==> src/rtl/serial_adder_pkg.sv <==
// Shared definitions for the serial arithmetic units.
// Holds the sequencer state encoding and the default operand width.
package serial_adder_pkg;

    typedef enum logic [1:0] {
        S_IDLE = 2'd0,
        S_RUN  = 2'd1,
        S_DONE = 2'd2
    } state_e;

    localparam int DEFAULT_WIDTH = 8;

endpackage

==> src/rtl/fulladder.sv <==
// One-bit full adder cell used as the serial adder's bit slice.
// Ports: p, q, ci in; sum, co out. Purely combinational.
module fulladder (
    input  logic p,
    input  logic q,
    input  logic ci,
    output logic sum,
    output logic co
);

    assign sum = p ^ q ^ ci;
    assign co  = (p & q) | (ci & (p ^ q));

endmodule

==> src/rtl/serial_adder.sv <==
// Bit-serial WIDTH-bit adder: one bit pair per clock, LSB first.
// Ports: clk, rst (sync, active high), start, a, b, cin in;
//        busy, done, sum, cout out (sum/cout registered, held).
module serial_adder
    import serial_adder_pkg::*;
#(
    parameter int WIDTH = DEFAULT_WIDTH
) (
    input  logic             clk,
    input  logic             rst,
    input  logic             start,
    input  logic [WIDTH-1:0] a,
    input  logic [WIDTH-1:0] b,
    input  logic             cin,
    output logic             busy,
    output logic             done,
    output logic [WIDTH-1:0] sum,
    output logic             cout
);

    localparam int CNT_W = $clog2(WIDTH);
    localparam logic [CNT_W-1:0] CNT_LAST = CNT_W'(WIDTH - 1);

    state_e           state_q;
    logic [WIDTH-1:0] sa_q;
    logic [WIDTH-1:0] sb_q;
    logic [WIDTH-1:0] ss_q;
    logic [WIDTH-1:0] sum_q;
    logic             cy_q;
    logic             cout_q;
    logic [CNT_W-1:0] cnt_q;

    logic             fa_sum;
    logic             fa_co;

    fulladder u_fa (
        .p   (sa_q[0]),
        .q   (sb_q[0]),
        .ci  (cy_q),
        .sum (fa_sum),
        .co  (fa_co)
    );

    always_ff @(posedge clk) begin
        if (rst) begin
            state_q <= S_IDLE;
            sa_q    <= '0;
            sb_q    <= '0;
            ss_q    <= '0;
            sum_q   <= '0;
            cy_q    <= 1'b0;
            cout_q  <= 1'b0;
            cnt_q   <= '0;
        end else begin
            unique case (state_q)
                S_IDLE, S_DONE: begin
                    if (start) begin
                        sa_q    <= a;
                        sb_q    <= b;
                        cy_q    <= cin;
                        cnt_q   <= '0;
                        state_q <= S_RUN;
                    end else begin
                        state_q <= S_IDLE;
                    end
                end
                S_RUN: begin
                    // start is deliberately ignored here; no queueing
                    ss_q  <= {fa_sum, ss_q[WIDTH-1:1]};
                    cy_q  <= fa_co;
                    sa_q  <= sa_q >> 1;
                    sb_q  <= sb_q >> 1;
                    cnt_q <= cnt_q + 1'b1;
                    if (cnt_q == CNT_LAST) begin
                        // result published only here so it holds through a later RUN
                        sum_q   <= {fa_sum, ss_q[WIDTH-1:1]};
                        cout_q  <= fa_co;
                        state_q <= S_DONE;
                    end
                end
                default: state_q <= S_IDLE;
            endcase
        end
    end

    assign busy = (state_q == S_RUN);
    assign done = (state_q == S_DONE);
    assign sum  = sum_q;
    assign cout = cout_q;

endmodule

==> config.mk <==
export PLATFORM = asap7
export DESIGN_NAME = serial_adder
export DESIGN_NICKNAME = d
export VERILOG_FILES = /design/src/rtl/serial_adder_pkg.sv /design/src/rtl/fulladder.sv /design/src/rtl/serial_adder.sv
export SDC_FILE = /design/constraint.sdc
export NUM_CORES = 1
export LEC_CHECK = 0
export BUFFER_PORTS_ARGS = -buffer_cell BUFx2_ASAP7_75t_R
export CAP_MARGIN = 25
export CORE_UTILIZATION = 55
export CORNER = WC
export CTS_CLUSTER_SIZE = 25
export DETAILED_ROUTE_END_ITERATION = 8
export GPL_TIMING_DRIVEN = 0
export PLACE_DENSITY = 0.76
export SLEW_MARGIN = 40
export SYNTH_ARGS = -nofsm -noshare
export SYNTH_HDL_FRONTEND = slang
export SYNTH_SLANG_ARGS = --single-unit
==> constraint.sdc <==
# times in ps, capacitances in fF
create_clock -name clk -period 1010 [get_ports clk]
set_input_delay 151.5 -clock clk [delete_from_list [all_inputs] [get_ports clk]]
set_output_delay 151.5 -clock clk [all_outputs]
set_load 0.5 [all_outputs]
==> results.toml, run 1 <==
[placed_design]
dpl_cell_area_sq_um = 30.2
gp_congestion = 0.507
io_buffers = 30
pre_cts_ws_ps = 593
dp_hpwl_microns = 297

[timing]
drv_slew = 0
setup_ws_ps = 536
setup_violations = 0
period_needed_ps = 474
hold_violations = 0
worst_pin_slew_ps = 99.0
fin_skew_ps = 6.94
relSlewSlack_pct = 69.1
rsz0062_at_grt = "no"
clock.fmax_ghz = 2.11
fin_crit_sh_pct = 47.0
finalSetupTns_ps = 0

[final_layout]
nets = 265
drive_gt1_share_pct = 45.1
fin_area_sq_um = 30.7
seq_area_sq_um = 11.1
area_growth_pct = 15.7
multiInputGateArea_sq_um = 10.6
antennaDiodeCount = 0
fillCellCount = 287

[cts]
cts.path.max_buffers = 2
cts_resized = 0
cts_tree = "done"
post_cts.repair.setup_buffers = 0
hold_buffers = 0
cts-htree-levels = 2
clkTransAtPathRegs_ps = 48
cts-root-buf = "BUFx2"
clock-sinks = 38
numCtsBuffers = 5
clk_latency_ps = 77

[worst_setup_path]
crit_chain = "INVx3 > NAND2x2 > INVx2 > BUFx2"
cp_max_fo = 9
crit_type = "flop to primary output"
cp.arrival_ps = 323
slowest_delay_ps = 113
crit_start = "state_q[0]"
critPathLaunchType = "flop"
cp.required_ps = 859
rr_startpoint = "state_q[0]"
cp_slowest_cell = "DFFHQNx1"
critPathCaptureType = "primary output"

[floorplan]
core_area_sq_um = 46.7
initial_core_util_pct = 56.9
die_y_microns = 8.95
num_rows = 25
pin_count = 31
die-area_sq_um = 80.0
die_w_microns = 8.95

[global_route]
grt_pass1_wl_microns = 669
first_global_vias = 1608
grt_max_degree = 11
grt_overflow = 0
grtUsageTotal_pct = 6.70

[pwr]
finalPower_uw = 65.8
p_leak_nw = 434
max-vdd-ir-drop_v = 0.000616
p_per_area_mw_per_mm2 = 2140

[min_path]
min_path_type = "input pin to flop"
worstHoldStart = "rst"

[logic_synthesis]
synthFlopType = "DFFHQNx1"
synth.avg_cell_area_sq_um = 0.128
synth-seq-cells = 38
syn-num-nets = 228
synth-seq-area-share_pct = 41.8
synth.cell_area_sq_um = 26.5
yosys_warnings = 1
synth.distinct_cells = 25
async_reset_ff_share_pct = 0
syn_inst = 207

[status]
status = "finished clean"

[run]
max_cap_viol_count = 0

[detailed_routing]
antenna_left = 0
drcViolationCount = 0
dr.first_iter.drc_count = 40
wl_per_cell_microns = 1.36
vias = 1731
vias_per_cell = 5.89
dr.pass1.iters = 3
wirelength_microns = 401
cell usage after synthesis (2+ instances only):
cell type,instances,area [sq um]
DFFHQNx1,38,11.1
NOR2x1,20,1.75
INVx1,35,1.53
BUFx3,4,0.350
OA211x2,17,1.98
BUFx4f,2,0.233
AND3x1,2,0.175
BUFx2,12,0.875
BUFx6f,10,1.46
AO32x1,15,1.75
OA21x2,20,2.04
NAND2x1,18,1.57
AND2x2,2,0.175
metal layers:
| layer | track usage (%) | wire, microns |
|---|---|---|
| M3 | 12.3 | 174 |
| M7 | 0 | 0 |
| M2 | 15.0 | 175 |
| M4 | 3.36 | 33 |
| M5 | 2.36 | 17 |
| M6 | 0 | 0 |
path summary, 6_finish.rpt:
kind / end / slack (ps) / depth (start not counted)
worst max-delay path: busy / 536 / 4
worst min register to register: sb_q[7] / 102 / 2
worst min-delay path: sb_q[7] / 94 / 2
worst max register to register: sum[3] / 654 / 6
kinds of logic after synthesis:
logic type	share of synthesized area, %
buffers and inverters	18.2
adders and majority gates	0.769
AOI/OAI and AO/OA	23.4
DFF	41.8
and+or+nand+nor	15.9
placed cells by master (no fill, tap or decap), drive strengths merged:
cell and n:
AOI21 1, DFFHQN 38, NAND2 19, NOR2 20
NOR3 1, OA21 20, OA211 17, AND3 2
AO21 2, BUF 66, OR3 1, FA 1
AND2 3, OAI21 1, INV 37, AO32 15
per-stage QoR:
step                hold WS (ps)  util [%]  std cells
floorplan                   99.3         -        207
global placement             102      64.7        287
detailed placement           101      64.7        287
CTS                         93.7      65.8        294
global route                87.8      65.8        294
finish                      94.1      65.8        294
state kept, by name, summed over array words and instances, names as in the netlist:
register	count
cnt_q	3
cout	1
cy_q	1
sa_q	8
sb_q	8
ss_q	7
state_q	2
sum	8
power by group:
group          switching (mW)  leakage, nW  internal, mW
Sequential            0.00151          101        0.0373
Combinational         0.00518          326       0.00565
Clock                  0.0103         6.60       0.00546
worst max-delay path: cells and delay by family (launching register included):
family / cells / cell delay, ps
buf+inv: 3 / 112
flops: 1 / 113
simple gates: 1 / 21
cell type report:
cell class / count / share of cell area [%]
sequential: 38 / 36.1
multi-input combinational: 103 / 34.6
inverter: 37 / 5.42
tap: 50 / 4.75
clock buffer: 7 / 1.66
buffer: 29 / 10.4
timing repair buffer: 30 / 7.13
No activity file was read; power rests on OpenSTA's default activity.
==> run 2, diff against run 1 <==
--- a/config.mk
+++ b/config.mk
@@ -5,14 +5,15 @@
 export SDC_FILE = /design/constraint.sdc
 export NUM_CORES = 1
 export LEC_CHECK = 0
+export ABC_AREA = 1
 export BUFFER_PORTS_ARGS = -buffer_cell BUFx2_ASAP7_75t_R
 export CAP_MARGIN = 25
-export CORE_UTILIZATION = 55
+export CORE_UTILIZATION = 51
 export CORNER = WC
 export CTS_CLUSTER_SIZE = 25
 export DETAILED_ROUTE_END_ITERATION = 8
 export GPL_TIMING_DRIVEN = 0
-export PLACE_DENSITY = 0.76
+export PLACE_DENSITY = 0.74
 export SLEW_MARGIN = 40
 export SYNTH_ARGS = -nofsm -noshare
 export SYNTH_HDL_FRONTEND = slang
==> constraint.sdc (replaced) <==
# times in ps, capacitances in fF
create_clock -name clk -period 430 [get_ports clk]
set_input_delay 64.5 -clock clk [delete_from_list [all_inputs] [get_ports clk]]
set_output_delay 64.5 -clock clk [all_outputs]
set_load 0.5 [all_outputs]
==> results.toml, run 2 <==
[logic_synthesis]
syn_inst = 205
async_reset_ff_share_pct = 0
synth.distinct_cells = 21
syn-num-nets = 226
yosys_warnings = 1
synth-seq-cells = 38
yosysTopAreaCell = "DFFHQNx1"
synth_top_area_share_pct = 41.3
synthTopCellsByCount = "DFFHQNx1 (38), NAND2x1 (37), INVx1 (34)"
yosysMostFrequentCell = "DFFHQNx1"
synth.cell_area_sq_um = 26.8
synth-seq-area-share_pct = 41.3
yosys-top-cells-area = "DFFHQNx1 (41%), AOI21x1 (13%), NAND2x1 (12%)"
synthFlopType = "DFFHQNx1"
synth.avg_cell_area_sq_um = 0.131

[timing]
worst_pin_slew_ps = 176
fin_crit_sh_pct = 95.0
drv_slew = 0
relSlewSlack_pct = 45.0
period_needed_ps = 408
setup_violations = 0
fin_skew_ps = 9.34
finalSetupTns_ps = 0
rsz0062_at_grt = "no"
hold_violations = 0
clock.fmax_ghz = 2.45

[final_layout]
final_cell_mix = "BUFx2 (39), DFFHQNx1 (38), NAND2x1 (37)"
antennaDiodeCount = 0
drive_gt1_share_pct = 23.6
nets = 262
area_growth_pct = 16.8
fin_area_sq_um = 31.3
layout_commonest_cell = "BUFx2"

[placed_design]
io_buffers = 29
dpl_cell_area_sq_um = 30.4
gp_congestion = 0.489
dp_hpwl_microns = 295

[min_path]
hold_end = "sb_q[1]"
whs_path_depth = 3
worstHoldStart = "b[1]"
min_path_type = "input pin to flop"

[detailed_routing]
m2Wirelength_microns = 179
dr.pass1.iters = 2
wl_per_cell_microns = 1.37
dr.first_iter.drc_count = 19
vias = 1692
wirelength_microns = 404
route.m4.wl_microns = 27
wl_m3_microns = 178
vias_per_cell = 5.76
drcViolationCount = 0
antenna_left = 0

[global_route]
grtUsageTotal_pct = 6.26
first_global_vias = 1607
grt_max_degree = 13
grt_overflow = 0
grt_pass1_wl_microns = 693

[pwr]
p_leak_nw = 334
max-vdd-ir-drop_v = 0.00155
finalPower_uw = 174
p_per_area_mw_per_mm2 = 5560

[worst_setup_path]
cp_slowest_cell = "DFFHQNx1"
reg2reg_slack_ps = 103
cp.arrival_ps = 344
cp_max_fo = 10
critPathCaptureType = "primary output"
cp_num_buf_inv = 2
slowest_delay_ps = 108
critPathLaunchType = "flop"
cp.required_ps = 366
path_delay_family = "flip-flops"
rr_startpoint = "state_q[0]"
reg2reg_depth = 4
rr_endpoint = "sa_q[3]"
crit_type = "flop to primary output"
crit_chain = "NOR2x2 > BUFx4f > BUFx2"

[floorplan]
pin_count = 31
die-area_sq_um = 85.6
core_area_sq_um = 50.4
num_rows = 26
die_y_microns = 9.25
initial_core_util_pct = 53.2
die_w_microns = 9.25

[cts]
clkTransAtPathRegs_ps = 59
cts.path.max_buffers = 2
cts-htree-levels = 2
clock-sinks = 38
cts-root-buf = "BUFx2"
clk_latency_ps = 80
cts_tree = "done"
numCtsBuffers = 5
post_cts.repair.setup_buffers = 0

[status]
status = "finished clean"

[run]
max_cap_viol_count = 0
==> run 2: cell count changes after synthesis, moves of 12 or more <==
cell | previous run | this run
OA211x2 | 17 | 0
NAND2x1 | 18 | 37
AO32x1 | 15 | 0
NOR2x1 | 20 | 8
AOI22x1 | 0 | 15
AOI21x1 | 1 | 31
OA21x2 | 20 | 1
==> run 2: how the worst max path moves through the flow <==
stage / slack [ps] / from / cells after the start / endpoint
after floorplan: 133 / state_q[0] / 6 / sb_q[0]
after global placement: 108 / state_q[0] / 3 / busy
after detailed placement: 108 / state_q[0] / 3 / busy
after CTS: 9 / state_q[0] / 3 / busy
after global routing: 4 / state_q[0] / 3 / busy
final: 22 / state_q[0] / 3 / busy
==> run 2: cells by family (layout without fill, tap and decap cells) <==
kind of cell,count (synthesis),count (layout),share of synthesized area (%)
simple gates,61,61,21.4
flops,38,38,41.3
fa+ha+maj,1,1,0.761
buf+inv,48,85,10.3
compound gates,57,57,26.3
==> run 2: what timing repair did <==
item / in CTS / in global routing
hold buffers: 0 / 0
endpoints found under the setup margin: 0 / 1
resized for setup: 0 / 1
==> run 2: worst reg2reg max path: stages (launching register included) <==
cell and delay (ps):
DFFHQNx1 108, NOR2x2 59, BUFx2 83, AOI22x1 32, AOI21x1 22
==> run 2: routing by layer <==
layer | GRT usage, % | vias to the layer above | part of all wire [%]
M1 | - | 719 | -
M2 | 14.8 | 870 | 44
M3 | 11.0 | 78 | 44
M4 | 2.41 | 25 | 6.7
M5 | 2.51 | 0 | 4.7
M6 | 0 | 0 | 0
M7 | 0 | - | 0
==> run 2: layout make-up <==
type	count	area (sq um)
fill	306	19.1
tap	52	1.52
inverter	36	1.60
clock inverter	1	0.0729
multi-input combinational	119	13.0
buffer	12	1.18
timing repair buffer	29	2.11
clock buffer	7	0.773
sequential	38	11.1
==> run 2: per-stage QoR <==
| stage | setup WS [ps] | instances | utilization (%) | hold slack [ps] |
|---|---|---|---|---|
| after floorplan | 133 | 205 | - | 74.1 |
| after global placement | 108 | 286 | 60.4 | 95.1 |
| after detailed placement | 108 | 286 | 60.4 | 96.2 |
| after CTS | 9.11 | 294 | 62.1 | 4.05 |
| after global routing | 3.92 | 294 | 62.1 | 1.58 |
| final | 21.5 | 294 | 62.1 | 6.08 |
==> run 2: report_power, final <==
part           switching (mW)  internal (mW)
Sequential            0.00202         0.0876
Combinational          0.0196         0.0120
Clock                  0.0272         0.0254
Total                  0.0488          0.125
==> run 3, diff against run 2 <==
--- a/config.mk
+++ b/config.mk
@@ -8,13 +8,12 @@
 export ABC_AREA = 1
 export BUFFER_PORTS_ARGS = -buffer_cell BUFx2_ASAP7_75t_R
 export CAP_MARGIN = 25
-export CORE_UTILIZATION = 51
+export CORE_UTILIZATION = 40
 export CORNER = WC
 export CTS_CLUSTER_SIZE = 25
 export DETAILED_ROUTE_END_ITERATION = 8
 export GPL_TIMING_DRIVEN = 0
-export PLACE_DENSITY = 0.74
-export SLEW_MARGIN = 40
+export PLACE_DENSITY = 0.6
 export SYNTH_ARGS = -nofsm -noshare
 export SYNTH_HDL_FRONTEND = slang
 export SYNTH_SLANG_ARGS = --single-unit
==> results.toml, run 3 (synthesis gave the netlist of run 2 again) <==
[placed_design]
place_inst = 294
pre_cts_ws_ps = 107
dp_hpwl_microns = 304
io_buffers = 29
gp_congestion = 0.520
dpl_cell_area_sq_um = 30.7

[timing]
clock.fmax_ghz = 2.44
period_needed_ps = 410
relSlewSlack_pct = 46.1
setup_ws_ps = 20.5
setup_violations = 0
drv_slew = 0
hold_ws_ps = 9.18
rsz0062_at_grt = "no"
worst_pin_slew_ps = 172
fin_crit_sh_pct = 95.2
hold_violations = 0
fin_skew_ps = 7.86
finalSetupTns_ps = 0

[detailed_routing]
vias = 1650
dr.pass1.iters = 2
drcViolationCount = 0
dr.first_iter.drc_count = 24
wl_per_cell_microns = 1.38
vias_per_cell = 5.46
antenna_left = 0
wirelength_microns = 417

[floorplan]
die_y_microns = 10.2
pin_count = 31
num_rows = 30
core_area_sq_um = 66.0
die-area_sq_um = 104
initial_core_util_pct = 40.6
die_w_microns = 10.2

[final_layout]
final_cell_mix = "BUFx2 (40), DFFHQNx1 (38), NAND2x1 (37)"
drive_gt1_share_pct = 23.6
nets = 262
layout_commonest_cell = "BUFx2"
antennaDiodeCount = 0
fin_cells = 302
seq_area_sq_um = 11.1
fillCellCount = 378
utilization_pct = 47.6
area_growth_pct = 17.3
multiInputGateArea_sq_um = 13.0
fin_area_sq_um = 31.5

[worst_setup_path]
critPathCaptureType = "primary output"
reg2reg_slack_ps = 105
cp.required_ps = 366
crit_type = "flop to primary output"
cp.arrival_ps = 345
cp_max_fo = 10
critPathLaunchType = "flop"
reg2reg_depth = 4

[cts]
clkTransAtPathRegs_ps = 54
cts-htree-levels = 2
clock-sinks = 38
cts_tree = "done"
post_cts.repair.setup_buffers = 0
cts.path.max_buffers = 2
cts-root-buf = "BUFx2"
clk_latency_ps = 79
numCtsBuffers = 5

[global_route]
grt_use_m4_pct = 2.34
grt_max_degree = 12
first_global_vias = 1629
grt_overflow = 0
use_m3_pct = 9.66
use_m2_pct = 12.5
top_usage_layer = "M2"
grtUsageTotal_pct = 5.49
grt_pass1_wl_microns = 703

[pwr]
max-vdd-ir-drop_v = 0.00133
p_leak_nw = 331
finalPower_uw = 170
p_per_area_mw_per_mm2 = 5400

[status]
status = "finished clean"

[run]
max_cap_viol_count = 0

[min_path]
whs_path_depth = 3
min_path_type = "input pin to flop"
## run 3: cell types whose count changed in the layout (fill, tap and decap cells not counted), sizes merged
cell,before,now
BUF,48,49
INV,37,36
## run 3: repair_timing
| item | in CTS | in global routing |
|---|---|---|
| endpoints found under the setup margin | 0 | 1 |
| gates resized for setup | 0 | 1 |
| hold buffers | 0 | 0 |
## run 3: final cells by class
cell class | count | share of cell area, %
multi-input combinational | 119 | 41.2
sequential | 38 | 35.2
timing repair buffer | 29 | 6.72
tap | 60 | 5.56
inverter | 36 | 5.10
buffer | 12 | 3.75
clock buffer | 8 | 2.41
## run 3: critical path, cell delays in order (launching register included)
cell	delay, ps
DFFHQNx1	106
NOR2x2	60
BUFx4f	62
BUFx2	36
## run 3: power breakdown
group | internal, mW | leakage (nW) | switching (mW)
clock network | 0.0220 | 11.8 | 0.0266
registers | 0.0876 | 101 | 0.00199
logic | 0.0120 | 219 | 0.0195
total | 0.122 | 331 | 0.0481
## run 3: final timing paths
check | start | to
min | b[4] | sb_q[4]
min reg2reg | cout | cout
max reg2reg | state_q[0] | ss_q[2]
max | state_q[0] | busy
## run 3: routing by layer
metal / up-vias / wire length, microns / part of all wire (%)
M3: 54 / 182 / 44
M7: - / 0 / 0
M6: 0 / 0 / 0
M2: 855 / 185 / 44
M4: 22 / 28 / 6.7
M5: 0 / 21 / 5.0
M1: 719 / - / -
